File: config.mk
export PLATFORM = asap7
export DESIGN_NAME = wb_gcd_master
export DESIGN_NICKNAME = d
export VERILOG_FILES = /design/src/rtl/wb_gcd_master.sv
export SDC_FILE = /design/constraint.sdc
export NUM_CORES = 1
export LEC_CHECK = 0
export BUFFER_PORTS_ARGS = -buffer_cell BUFx4_ASAP7_75t_R
export CORE_MARGIN = 1
export CORE_UTILIZATION = 25
export CORNER = BC
export DETAILED_ROUTE_END_ITERATION = 12
export GPL_TIMING_DRIVEN = 0
export MAX_ROUTING_LAYER = M5
export PLACE_DENSITY = 0.5
export SKIP_LAST_GASP = 1
export SYNTH_ARGS = -nofsm -noshare
export SYNTH_HDL_FRONTEND = slang
export SYNTH_SLANG_ARGS = --single-unit
export TNS_END_PERCENT = 100
File: constraint.sdc
# times in ps, capacitances in fF
create_clock -name wb_clk_i -period 218 [get_ports wb_clk_i]
set_input_delay 0 -clock wb_clk_i [delete_from_list [all_inputs] [get_ports wb_clk_i]]
set_output_delay 0 -clock wb_clk_i [all_outputs]
set_load 1 [all_outputs]
File: src/rtl/wb_gcd_master.sv
// wb_gcd_master: Wishbone classic initiator for the memory-mapped GCD slave.
// Per command it writes {a,b} as one word, polls with single-cycle read strobes
// until the slave acks a result, and returns bits [15:0] on the response port.
// Optional feature macro: WB_TIMEOUT_EN (aborts a stalled transaction after
// TIMEOUT_CYCLES bus cycles and reports rsp_err=1 with rsp_msg=0).
module wb_gcd_master #(
  parameter logic [31:0] GCD_ADDR = 32'h3000_0000
`ifdef WB_TIMEOUT_EN
  , parameter int unsigned TIMEOUT_CYCLES = 255
  , parameter int unsigned TW = 8
`endif
) (
  input  logic        wb_clk_i,
  input  logic        wb_rst_ni,
  input  logic        cmd_val,
  output logic        cmd_rdy,
  input  logic [15:0] cmd_a,
  input  logic [15:0] cmd_b,
  output logic        rsp_val,
  input  logic        rsp_rdy,
  output logic [15:0] rsp_msg,
  output logic        rsp_err,
  output logic        busy,
  output logic        wbm_cyc_o,
  output logic        wbm_stb_o,
  output logic        wbm_we_o,
  output logic [3:0]  wbm_sel_o,
  output logic [31:0] wbm_adr_o,
  output logic [31:0] wbm_dat_o,
  input  logic [31:0] wbm_dat_i,
  input  logic        wbm_ack_i
);

  typedef enum logic [2:0] {
    IDLE, WR_STB, WR_WAIT, RD_STB, RD_WAIT, RESP
  } state_e;

  state_e      state_q, state_d;
  logic [15:0] a_q, a_d;
  logic [15:0] b_q, b_d;
  logic [15:0] msg_q, msg_d;
  // Goes high on the first edge after reset release so cmd_rdy stays 0 in reset.
  logic        run_q;
  logic        unused_dat_hi;

  assign unused_dat_hi = ^wbm_dat_i[31:16];

`ifdef WB_TIMEOUT_EN
  logic          err_q, err_d;
  logic [TW-1:0] cnt_q, cnt_d;
  logic          tmo;

  // cnt_q holds the bus cycles already completed, so the current cycle is number
  // cnt_q+1; >= keeps the abort reachable when the limit lands on a strobe cycle.
  assign tmo = (cnt_q >= TW'(TIMEOUT_CYCLES - 1));
`endif

  // State and datapath registers, cleared asynchronously.
  always_ff @(posedge wb_clk_i or negedge wb_rst_ni) begin
    if (!wb_rst_ni) begin
      state_q <= IDLE;
      a_q     <= '0;
      b_q     <= '0;
      msg_q   <= '0;
      run_q   <= 1'b0;
`ifdef WB_TIMEOUT_EN
      err_q   <= 1'b0;
      cnt_q   <= '0;
`endif
    end else begin
      state_q <= state_d;
      a_q     <= a_d;
      b_q     <= b_d;
      msg_q   <= msg_d;
      run_q   <= 1'b1;
`ifdef WB_TIMEOUT_EN
      err_q   <= err_d;
      cnt_q   <= cnt_d;
`endif
    end
  end

  // Next-state logic and Moore outputs decoded from the current state.
  always_comb begin
    state_d   = state_q;
    a_d       = a_q;
    b_d       = b_q;
    msg_d     = msg_q;
    cmd_rdy   = 1'b0;
    rsp_val   = 1'b0;
    rsp_msg   = '0;
    rsp_err   = 1'b0;
    busy      = (state_q != IDLE);
    wbm_cyc_o = 1'b0;
    wbm_stb_o = 1'b0;
    wbm_we_o  = 1'b0;
    wbm_sel_o = '0;
    wbm_adr_o = '0;
    wbm_dat_o = '0;
`ifdef WB_TIMEOUT_EN
    err_d = err_q;
    cnt_d = cnt_q;
    if (state_q inside {WR_STB, WR_WAIT, RD_STB, RD_WAIT} && cnt_q != '1) begin
      cnt_d = cnt_q + 1'b1;
    end
`endif

    case (state_q)
      IDLE: begin
        cmd_rdy = run_q;
        if (cmd_val && run_q) begin
          a_d     = cmd_a;
          b_d     = cmd_b;
          msg_d   = '0;
          state_d = WR_STB;
`ifdef WB_TIMEOUT_EN
          err_d = 1'b0;
          cnt_d = '0;
`endif
        end
      end
      WR_STB: begin
        wbm_cyc_o = 1'b1;
        wbm_stb_o = 1'b1;
        wbm_we_o  = 1'b1;
        wbm_dat_o = {a_q, b_q};
        state_d   = WR_WAIT;
      end
      WR_WAIT: begin
        wbm_cyc_o = 1'b1;
        if (wbm_ack_i) begin
          state_d = RD_STB;
`ifdef WB_TIMEOUT_EN
        end else if (tmo) begin
          err_d   = 1'b1;
          msg_d   = '0;
          state_d = RESP;
`endif
        end else begin
          state_d = WR_STB;
        end
      end
      RD_STB: begin
        wbm_cyc_o = 1'b1;
        wbm_stb_o = 1'b1;
        state_d   = RD_WAIT;
      end
      RD_WAIT: begin
        wbm_cyc_o = 1'b1;
        if (wbm_ack_i) begin
          msg_d   = wbm_dat_i[15:0];
          state_d = RESP;
`ifdef WB_TIMEOUT_EN
        end else if (tmo) begin
          err_d   = 1'b1;
          msg_d   = '0;
          state_d = RESP;
`endif
        end else begin
          state_d = RD_STB;
        end
      end
      RESP: begin
        rsp_val = 1'b1;
        rsp_msg = msg_q;
`ifdef WB_TIMEOUT_EN
        rsp_err = err_q;
`endif
        if (rsp_rdy) state_d = IDLE;
      end
      default: state_d = IDLE;
    endcase

    if (wbm_cyc_o) begin
      wbm_sel_o = 4'hF;
      wbm_adr_o = GCD_ADDR;
    end
  end

endmodule

# After elaboration in Yosys (flattened, before gate mapping)
# Cells that the tools add are included.
# totals
regBits	52
in_bits	69
out_inout_bits	91
word_cells	39
# classes
eq_ne	8
muxes	17
n_reduce_logical	9
# op_table
op	n
2-to-1 mux 16 bit	3
2-to-1 mux 32 bit	1
case mux 16 bit (2 select lines)	1
2-to-1 mux 30 bit	1
case mux 3 bit (6 select lines)	1
2-to-1 mux 3 bit	3
== test 3 x 2 -> 1 bit (second input constant)	2
== test 3 bit (second input constant)	2
!= test 2 bit (second input constant)	3
2-to-1 mux 1 bit	5
2-to-1 mux 4 bit	1
AND reduction 2 bit	2
OR reduction 4 bit	1
== test 3 x 1 -> 1 bit (second input constant)	1
logical NOT 3 bit	1
AND reduction 3 bit	1
nonzero test 3 bit	1
2-to-1 mux 2 bit	1
nonzero test 2 bit	1
OR reduction 2 bit	1
logical AND 1 bit	1

# Longest topological paths before layout
# Gate-level depths: netlist of run 1.
# depth
ltp_word	4
ltp_mapped	6
depth_no_buf	4

# Worst setup path after synthesis of run 1
# No wires, ideal clock.
# synth_path
path_kind	register -> register
from	reg state_q[0]
to	reg b_q[5]
setup_time_ps	14.6
t_arrival_ps	154.4
t_required_ps	203.4
setup_slack_ps	48.9
stages_incl_launch_ff	6
period_less_slack_ps	169.1
path_cell_list	DFFASRHQNx1 > AND2x4 > AND4x1 > BUFx6f > BUFx3 > OA21x2
# synth_via
elab_chain_len	2
# synth_lines
element	line	text
start, declared	38	state_e state_q, state_d;
start signal, assigned	71	state_q <= state_d;
logical NOT 3 bit	108	case (state_q)
AND reduction 2 bit (no line)	-	
end signal, assigned	63	b_q <= '0;
end signal, assigned	73	b_q <= b_d;
end, declared	40	logic [15:0] b_q, b_d;
# No other way between the ends.
# A chain may end at the register's enable or synchronous reset.

# Final worst setup path of run 1
# layout_path
from	reg state_q[2]
to	out wbm_dat_o[22]
# layout_via
elab_chain_len	2
# layout_lines
element	line	text
== test 3 x 1 -> 1 bit	108	
2-to-1 mux 32 bit	108	
end, declared	29	output logic [31:0] wbm_dat_o,
# No other way between the ends.

==> results of run 1 <==
==> routing by layer <==
metal / routed length (µm) / global-route usage, %
M2: 404 / 12.7
M3: 470 / 10.9
M4: 102 / 2.72
M5: 67 / 2.66
M6: 0 / -
M7: 0 / -
==> power by group <==
group / internal [mW] / total (mW) / switching (mW)
clock: 0.0820 / 0.206 / 0.124
sequential: 0.581 / 0.722 / 0.141
combinational: 0.870 / 1.36 / 0.494
==> what timing repair did <==
| action | CTS | global route |
|---|---|---|
| hold buffers | 116 | 33 |
| endpoints found under the hold margin | 103 | 13 |
| setup buffers | 2 | 5 |
| setup endpoints to repair | 40 | 40 |
| pin swaps | 0 | 1 |
| gates cloned | 0 | 2 |
| gates resized for setup | 7 | 8 |
==> layout by cell type (no fill, tap or decap) <==
master / instances
BUFx2: 189
BUFx6f: 6
BUFx3: 11
AO21x1: 7
AND4x1: 1
OAI21x1: 1
INVx4: 2
TIEHIx1: 53
AO21x2: 27
AO32x1: 1
OA21x2: 1
TIELOx1: 31
AO22x1: 17
INVx2: 1
XNOR2x2: 1
BUFx12f: 4
OA211x2: 2
AND3x1: 4
INVx1: 24
DFFASRHQNx1: 52
NAND2x1: 3
NOR2x1: 79
AND2x4: 1
BUFx4: 117
BUFx8: 1
AND2x2: 3
OR3x1: 2
==> tightest hold or removal path: stages <==
cell	delay (ps)
BUFx2	10
BUFx4	18
BUFx2	13
INVx1	4
AO32x1	16
==> cell families (layout without fill, tap and decap cells) <==
kind of cell           count (synthesis)  after routing  share of synthesized area [%]
AO/OA/AOI/OAI                         56             56                           15.4
XOR/XNOR                               1              1                          0.400
buffers and inverters                 78            355                           14.3
flip-flops                            52             52                           49.2
other                                  2             84                          0.218
AND/OR/NAND/NOR                       93             93                           20.5
==> registers in the layout (all words and copies together), names as in the netlist <==
| name | flops |
|---|---|
| run_q | 1 |
| msg_q | 16 |
| b_q | 16 |
| state_q | 3 |
| a_q | 16 |
==> area by class of cell <==
class                           count  area (µm²)  share of cell area [%]
Buffer                             52        4.96                    7.01
Clock buffer                        6       0.685                   0.970
Clock inverter                      2       0.175                   0.248
Inverter                           25        1.11                    1.57
Multi-Input combinational cell    150        14.5                    20.6
Sequential cell                    52        19.7                    27.9
Tap cell                           92        2.68                    3.80
Tie cell                           84        3.67                    5.20
Timing Repair Buffer              270        23.1                    32.7
==> final timing paths <==
check                                end       start  slack (ps)
max in group asynchronous      msg_q[12]   wb_rst_ni         171
max reg2reg                       a_q[9]  state_q[0]          14
min in group asynchronous         b_q[7]   wb_rst_ni          15
max                        wbm_dat_o[22]  state_q[2]          10
min                           state_q[1]   wbm_ack_i           3
min reg2reg                       b_q[5]      b_q[5]          53
==> through the flow <==
stage	util [%]	instances	setup slack [ps]
CTS	43.2	694	0.642
detailed placement	37.0	568	33.2
finish	45.2	733	10.5
global placement	37.0	568	34.2
floorplan	-	364	48.9
global route	45.2	733	1.02
==> qor.txt, run 1 <==
status = complete, no violations
synth warn = 1
total grt overflow = 0
worst hold path type = in2reg
Nets = 709
fin. max-slew vios = 0
Area contributors post-synth = DFFASRHQNx1 (49%), NOR2x1 (17%), BUFx2 (7.5%)
WHS Path Cells = 5
startpoint class of the critical path = flop
WS Path Type = reg2out
Final HPWL DP = 744 µm
CTS Buf Count = 5
Vias = 3586
WHS = 2.58 ps
worst-skew pair later-pin latency = 46 ps
final setup fails = 0
Die ar. = 215 µm²
root buffer cell = BUFx4
flops & latches, synth = 52
Req. time, crit path = 218 ps
Starting Density = 25.6%
final hold violations = 0
Slowest cell on crit path = DFFASRHQNx1
share of the synthesized area in the top cell type = 49.2%
Syn-to-layout area delta = 76.4%
Crit path arrival time = 208 ps
Fin Clk Skew = 3.24 ps
Max Buffers Root-to-Sink = 2
leak pwr = 37.4 nW
setup tns final = 0 ps
Worst R2R Path Depth = 7
DRT antenna net count = 0
GRT Overall Usage = 7.63%
Reg clk slew, reported paths = 22 ps
Fillers = 859
Max Cap Viol = 0
# clock sinks = 52
syn avg cell area = 0.142 µm²
largest net degree at the start of global routing = 53
RSZ-0062 raised after global routing = false
slew margin rel. = 45.1%
total power = 2.29 mW
fin crit share = 95.2%
ys async rst share = 100%
Routed WL per cell = 1.43 µm
leading cell type by number of instances after synthesis = NOR2x1
GPL Wtd Cong = 0.599
CTS tree = built
Worst path most repeated cell = BUFx6f
die width = 14.7 µm
placed cell area = 57.8 µm²
cell chain of the critical path = BUFx6f, INVx2, OR3x1, BUFx6f, BUFx12f, NOR2x1, BUFx4
most frequent cells after synthesis = NOR2x1 (79), DFFASRHQNx1 (52), BUFx2 (41)
antenna diode count = 0
register area share after synthesis = 49.2%
H-tree depth = 2
synthesized cell area = 40.1 µm²
CP Depth = 7
vias in the first global route = 3479
critical path's largest stage delay = 45 ps
Via density = 4.89
Least-Margin Pin Slew = 176 ps
min Tclk post-route = 208 ps
post-route cell area = 70.7 µm²
cells after synthesis = 282
DRC Markers = 0
WP buf/inv = 5
P per Cell Area = 32400 nW/µm²
ratio of cells with drive above 1 in the final layout = 57.1%
Port Buf Inserts = 112
FP Rows = 46
DRT Pass-1 Iters = 3
Crit. End Element = primary output
Die Y = 14.7 µm
core area = 156 µm²
CP top delay family = buffers and inverters
1st-iter DRT viols = 54
worst-path fanout max = 10
IO Count = 160
Netlist cell types = 24
VDD IR max = 5.69 mV
global-route wire length before repair = 1600 µm
Fmax achieved = 4820 MHz
main flop type after synthesis = DFFASRHQNx1
final WL = 1050 µm
post-synth top area cell = DFFASRHQNx1
Power figures use the tool's default switching activity.
==> run 2, diff against run 1 <==
--- a/config.mk
+++ b/config.mk
@@ -5,6 +5,7 @@
 export SDC_FILE = /design/constraint.sdc
 export NUM_CORES = 1
 export LEC_CHECK = 0
+export ABC_CLOCK_PERIOD_IN_PS = 242
 export BUFFER_PORTS_ARGS = -buffer_cell BUFx4_ASAP7_75t_R
 export CORE_MARGIN = 1
 export CORE_UTILIZATION = 25
==> constraint.sdc (replaced) <==
# times in ps, capacitances in fF
create_clock -name wb_clk_i -period 242 [get_ports wb_clk_i]
set_input_delay 72.6 -clock wb_clk_i [delete_from_list [all_inputs] [get_ports wb_clk_i]]
set_output_delay 72.6 -clock wb_clk_i [all_outputs]
set_load 1 [all_outputs]
==> run 2 against run 1 <==
Sequential power is 4.3% lower. First-iteration DRC count is 11% higher. The run now ends with negative setup slack unresolved. Global-route usage is 0.050 points higher. Utilization is 3.3 points lower. Sequential share of layout area is 2.2 points higher. Worst setup slack worse by 40 ps.
==> qor.txt, run 2 (same netlist as run 1, synthesis figures left out) <==
status = finished, violations left (was complete, no violations)
failing checks = negative setup slack
Final HPWL DP = 744 µm (unchanged)
Least-Margin Pin Slew = 106 ps (was 176 ps)
Die Y = 14.7 µm (unchanged)
P per Cell Area = 31700 nW/µm² (was 32400 nW/µm²)
Sw Pwr = 0.749 mW (was 0.759 mW)
1st-iter DRT viols = 60 (was 54)
cell chain of the critical path = BUFx3, INVx4, OR3x1, BUFx6f, BUFx6f, NOR2x1, BUFx4f (was BUFx6f, INVx2, OR3x1, BUFx6f, BUFx12f, NOR2x1, BUFx4)
Starting Density = 25.6% (unchanged)
die width = 14.7 µm (unchanged)
fin crit share = 112%
most frequent cells in the layout = BUFx4 (70), TIEHIx1 (53), DFFASRHQNx1 (52) (was BUFx2 (189), BUFx4 (117), NOR2x1 (79))
leak pwr = 38.8 nW (was 37.4 nW)
top routing layer used = M5 (unchanged)
Core Util, Final = 42.0% (was 45.2%)
global-route wire length before repair = 1580 µm (was 1600 µm)
Slowest cell on crit path = DFFASRHQNx1 (unchanged)
RSZ-0062 raised after global routing = true (was false)
final setup fails = 58 (was 0)
Port Buf Inserts = 112 (unchanged)
ratio of cells with drive above 1 in the final layout = 52.8% (was 57.1%)
root buffer cell = BUFx4 (unchanged)
antenna diode count = 0 (unchanged)
Worst path most repeated cell = BUFx6f (unchanged)
GPL Wtd Cong = 0.599 (unchanged)
clock share of power = 8.9% (was 9.0%)
critical path's largest stage delay = 42 ps (was 45 ps)
Req. time, crit path = 169 ps (was 218 ps)
FP Rows = 46 (unchanged)
core area = 156 µm² (unchanged)
WP buf/inv = 5 (unchanged)
GRT Overall Usage = 7.68% (was 7.63%)
WS Path Type = reg2out (unchanged)
Fin Clk Skew = 3.13 ps (was 3.24 ps)
Die ar. = 215 µm² (unchanged)
Top Registers = a_q: 16 flops, b_q: 16 flops, msg_q: 16 flops (unchanged)
Syn-to-layout area delta = 63.6% (was 76.4%)
DR WL M3 = 456 µm (was 470 µm)
Int Pwr = 1.33 mW (was 1.53 mW)
CP top delay family = buffers and inverters (unchanged)
worst hold path type = in2async (was in2reg)
H-tree depth = 2 (unchanged)
Max Cap Viol = 0 (unchanged)
VDD IR max = 5.17 mV (was 5.69 mV)
final hold violations = 0 (unchanged)
DRC Markers = 0 (unchanged)
startpoint class of the critical path = flop (unchanged)
IO Count = 160 (unchanged)
vias in the first global route = 3095 (was 3479)
Vias = 3098 (was 3586)
Via density = 5.23 (was 4.89)
min Tclk post-route = 272 ps
# clock sinks = 52 (unchanged)
Max Buffers Root-to-Sink = 2 (unchanged)
Gate power share = 57.9% (was 59.5%)
largest net degree at the start of global routing = 53 (unchanged)
Nets = 568 (was 709)
flop2flop setup slack = 50 ps (was 14 ps)
final worst setup slack = -29.5 ps (was 10.5 ps)
CTS Buf Count = 5 (unchanged)
Fmax achieved = 3680 MHz
DRT antenna net count = 0 (unchanged)
slew margin rel. = 66.9% (was 45.1%)
switching share of power = 36.0% (was 33.1%)
most common cell after layout, fill and taps aside = BUFx4 (was BUFx2)
fin. max-slew vios = 0 (unchanged)
CTS tree = built (unchanged)
DRT Pass-1 Iters = 3 (unchanged)
Crit path arrival time = 199 ps (was 208 ps)
worst-path fanout max = 8 (was 10)
worst-skew pair later-pin latency = 45 ps (was 46 ps)
Routed WL per cell = 1.74 µm (was 1.43 µm)
M4 Wirelength = 93 µm (was 102 µm)
Reg clk slew, reported paths = 24 ps (was 22 ps)
Fillers = 809 (was 859)
total power = 2.08 mW (was 2.29 mW)
total grt overflow = 0 (unchanged)
final WL = 1030 µm (was 1050 µm)
wl on M2 = 409 µm (was 404 µm)
Crit. End Element = primary output (unchanged)
Reg power frac = 33.2% (was 31.5%)
==> run 2: changes by cell type in the layout (fill, tap and decap cells not counted), sizes merged <==
cell / before / now
BUF: 328 / 187
==> run 2: layout make-up <==
type / count / area (µm²) / share of cell area, %
plain buffers: 53 / 5.47 / 8.34
clock buffers: 6 / 0.685 / 1.05
clock inverters: 2 / 0.175 / 0.267
inverters: 25 / 1.21 / 1.85
multi-input cells: 150 / 16.6 / 25.4
flip-flops and latches: 52 / 19.7 / 30.1
well taps: 92 / 2.68 / 4.09
tie cells: 84 / 3.67 / 5.60
repair buffers: 128 / 15.3 / 23.4
==> run 2: final timing paths <==
check | start | end | depth (start not counted)
max | state_q[2] | wbm_dat_o[19] | 7
min | wb_rst_ni | b_q[7] | 1
max reg2reg | state_q[2] | a_q[9] | 7
min reg2reg | msg_q[9] | msg_q[9] | 2
max in group asynchronous | wb_rst_ni | msg_q[9] | 1
min in group wb_clk_i | cmd_b[8] | b_q[8] | 2
==> run 2: metrics by stage <==
stage	area [µm²]	setup slack, ps	cells	TNS [ps]	hold WS [ps]
final	65.6	-29.5	592	-1387	36.5
after global routing	65.6	-38.5	592	-1872	38.4
after CTS	65.1	-33.5	589	-1573	41.0
after detailed placement	57.8	-8.49	568	-214	49.1
after global placement	57.8	-9.29	568	-192	49.2
after floorplan	43.7	21.1	364	0	47.7
==> run 2: layer usage <==
| metal | up-vias | global-route usage [%] |
|---|---|---|
| M2 | 1623 | 12.8 |
| M6 | 0 | - |
| M3 | 200 | 10.8 |
| M1 | 1200 | - |
| M7 | - | - |
| M5 | 0 | 2.72 |
| M4 | 75 | 2.83 |
==> run 2: what timing repair did <==
item / 4_1_cts / 5_1_grt
endpoints found under the setup margin: 57 / 59
pin swaps: 3 / 2
hold buffers: 0 / 0
resized for setup: 154 / 7
gates cloned: 4 / 0
setup buffers: 9 / 3
==> run 2: worst reg2reg max path, stage by stage (launching register included) <==
cell and delay [ps]:
DFFASRHQNx1 42, BUFx3 19, BUFx3 16, BUFx3 14
AND4x1 23, BUFx6f 19, BUFx3 27, AO21x2 20
==> run 2: power by group through the flow <==
| stage | logic [mW] | clock network [mW] | registers (mW) |
|---|---|---|---|
| floorplan | 0.626 | 0 | 0.652 |
| global placement | 0.945 | 0 | 0.664 |
| detailed placement | 0.949 | 0 | 0.663 |
| CTS | 1.19 | 0.192 | 0.688 |
| global route | 1.26 | 0.201 | 0.701 |
| finish | 1.20 | 0.186 | 0.691 |
==> run 3, diff against run 2 <==
--- a/config.mk
+++ b/config.mk
@@ -10,10 +10,12 @@
 export CORE_MARGIN = 1
 export CORE_UTILIZATION = 25
 export CORNER = BC
+export CTS_CLUSTER_SIZE = 20
 export DETAILED_ROUTE_END_ITERATION = 12
 export GPL_TIMING_DRIVEN = 0
 export MAX_ROUTING_LAYER = M5
 export PLACE_DENSITY = 0.5
+export RECOVER_POWER = 100
 export SKIP_LAST_GASP = 1
 export SYNTH_ARGS = -nofsm -noshare
 export SYNTH_HDL_FRONTEND = slang
==> run 3 against run 2 <==
The run still ends with negative setup slack unresolved. Flip-flop and latch count is the same. Clock skew is the same. Sequential share of layout area is essentially flat. First-iteration DRC count is the same. Sequential power is essentially flat. Worst hold slack gained 4.8 ps. Critical path depth is the same. Critical path type unchanged.
==> qor.txt, run 3 (same netlist as run 1, synthesis figures left out) <==
status = finished, violations left (unchanged)
failing checks = negative setup slack (unchanged)
1st-iter DRT viols = 60 (unchanged)
ratio of cells with drive above 1 in the final layout = 52.8% (unchanged)
placed cell area = 57.8 µm² (unchanged)
Least-Margin Pin Slew = 180 ps (was 106 ps)
DR WL M3 = 456 µm (unchanged)
Nets = 568 (unchanged)
leak pwr = 38.7 nW (was 38.8 nW)
core area = 156 µm² (unchanged)
flop2flop setup slack = 50 ps (about the same)
setup tns final = -1387 ps (unchanged)
Fmax achieved = 3680 MHz (unchanged)
Syn-to-layout area delta = 63.6% (about the same)
GRT Overall Usage = 7.68% (unchanged)
Top Registers = a_q: 16 flops, b_q: 16 flops, msg_q: 16 flops (unchanged)
# clock sinks = 52 (unchanged)
DRT antenna net count = 0 (unchanged)
root buffer cell = BUFx4 (unchanged)
start point of the critical path = state_q[2] (unchanged)
Fin Clk Skew = 3.13 ps (unchanged)
Die Y = 14.7 µm (unchanged)
Crit path arrival time = 199 ps (about the same)
fin. max-slew vios = 0 (unchanged)
post-route cell area = 65.5 µm² (was 65.6 µm²)
die width = 14.7 µm (unchanged)
wl on M2 = 409 µm (unchanged)
global-route wire length before repair = 1580 µm (unchanged)
FP Rows = 46 (unchanged)
vias in the first global route = 3095 (unchanged)
Max Buffers Root-to-Sink = 2 (unchanged)
HP Start = cmd_b[8]
total grt overflow = 0 (unchanged)
cell chain of the critical path = BUFx3, INVx4, OR3x1, BUFx6f, BUFx6f, NOR2x1, BUFx4f (unchanged)
worst-skew pair later-pin latency = 45 ps (about the same)
M4 Wirelength = 93 µm (unchanged)
Port Buf Inserts = 112 (unchanged)
antenna diode count = 0 (unchanged)
H-tree depth = 2 (unchanged)
final WL = 1030 µm (unchanged)
fin crit share = 112% (unchanged)
slew margin rel. = 43.9% (was 66.9%)
DRC Markers = 0 (unchanged)
RSZ-0062 raised after global routing = true (unchanged)
min Tclk post-route = 272 ps (unchanged)
Worst path most repeated cell = BUFx6f (unchanged)
DRT Pass-1 Iters = 3 (unchanged)
largest net degree at the start of global routing = 53 (unchanged)
worst-path fanout max = 8 (unchanged)
Final HPWL DP = 744 µm (unchanged)
most common cell after layout, fill and taps aside = BUFx4 (unchanged)
Die ar. = 215 µm² (unchanged)
# hold bufs at CTS = 0 (unchanged)
Crit. End Element = primary output (unchanged)
CP top delay family = buffers and inverters (unchanged)
IO Count = 160 (unchanged)
most frequent cells in the layout = BUFx4 (69), TIEHIx1 (53), DFFASRHQNx1 (52) (was BUFx4 (70), TIEHIx1 (53), DFFASRHQNx1 (52))
Slowest cell on crit path = DFFASRHQNx1 (unchanged)
Via density = 5.23 (unchanged)
worst hold path type = in2reg (was in2async)
WP buf/inv = 5 (unchanged)
Req. time, crit path = 169 ps (about the same)
GPL Wtd Cong = 0.599 (unchanged)
CTS tree = built (unchanged)
P per Cell Area = 31800 nW/µm² (was 31700 nW/µm²)
Vias = 3098 (unchanged)
VDD IR max = 5.17 mV (about the same)
WS Path Type = reg2out (unchanged)
critical path's largest stage delay = 42 ps (about the same)
Starting Density = 25.6% (unchanged)
final worst setup slack = -29.5 ps (unchanged)
final setup fails = 58 (unchanged)
final hold violations = 0 (unchanged)
Routed WL per cell = 1.74 µm (unchanged)
Max Cap Viol = 0 (unchanged)
CTS Buf Count = 5 (unchanged)
FF-to-FF Start = state_q[2] (unchanged)
startpoint class of the critical path = flop (unchanged)
Reg clk slew, reported paths = 25 ps (was 24 ps)
[run 3: cell types whose count changed in the layout (fill, tap and decap cells not counted)]
cell,delta
BUFx4,-1
BUFx2,+1
[run 3: power by group]
group          switching, mW  internal (mW)
Sequential             0.169          0.523
Clock                  0.112         0.0739
Combinational          0.468          0.736
[run 3: worst paths after layout]
path	end	cells after the start
hold reg to reg	msg_q[9]	2
max in group asynchronous	msg_q[9]	1
hold / removal	b_q[8]	2
min in group asynchronous	b_q[7]	1
setup reg to reg	a_q[9]	7
setup / recovery	wbm_dat_o[19]	7
[run 3: final cells by class]
class                      count  area (µm²)
clock buffer                   6       0.685
buffer                        53        5.47
sequential                    52        19.7
fill                         809        90.7
multi-input combinational    150        16.6
inverter                      25        1.21
tap                           92        2.68
clock inverter                 2       0.175
timing repair buffer         128        15.3
tie                           84        3.67
[run 3: repair_timing]
item	CTS	global route
gates resized for setup	154	7
pin swaps	3	2
gates cloned	4	0
endpoints found under the setup margin	57	59
setup buffers	9	3
endpoints found under the hold margin	0	0
[run 3: stage by stage]
step / hold WS [ps] / cells / setup slack (ps) / util, % / power [mW]
2_1_floorplan: 47.7 / 364 / 21.1 / - / 1.28
3_3_place_gp: 49.2 / 568 / -9.29 / 37.0 / 1.61
3_5_place_dp: 49.1 / 568 / -8.49 / 37.0 / 1.61
4_1_cts: 41.0 / 589 / -33.5 / 41.6 / 2.07
5_1_grt: 39.5 / 592 / -38.5 / 41.9 / 2.16
6_report: 41.3 / 592 / -29.5 / 41.9 / 2.08
[run 3: metal layers]
metal / vias to the layer above / track usage, % / share of wire, %
M1: 1200 / - / -
M2: 1623 / 12.8 / 40
M3: 200 / 10.8 / 44
M4: 75 / 2.83 / 9.0
M5: 0 / 2.72 / 6.8
M6: 0 / - / 0
M7: - / - / 0
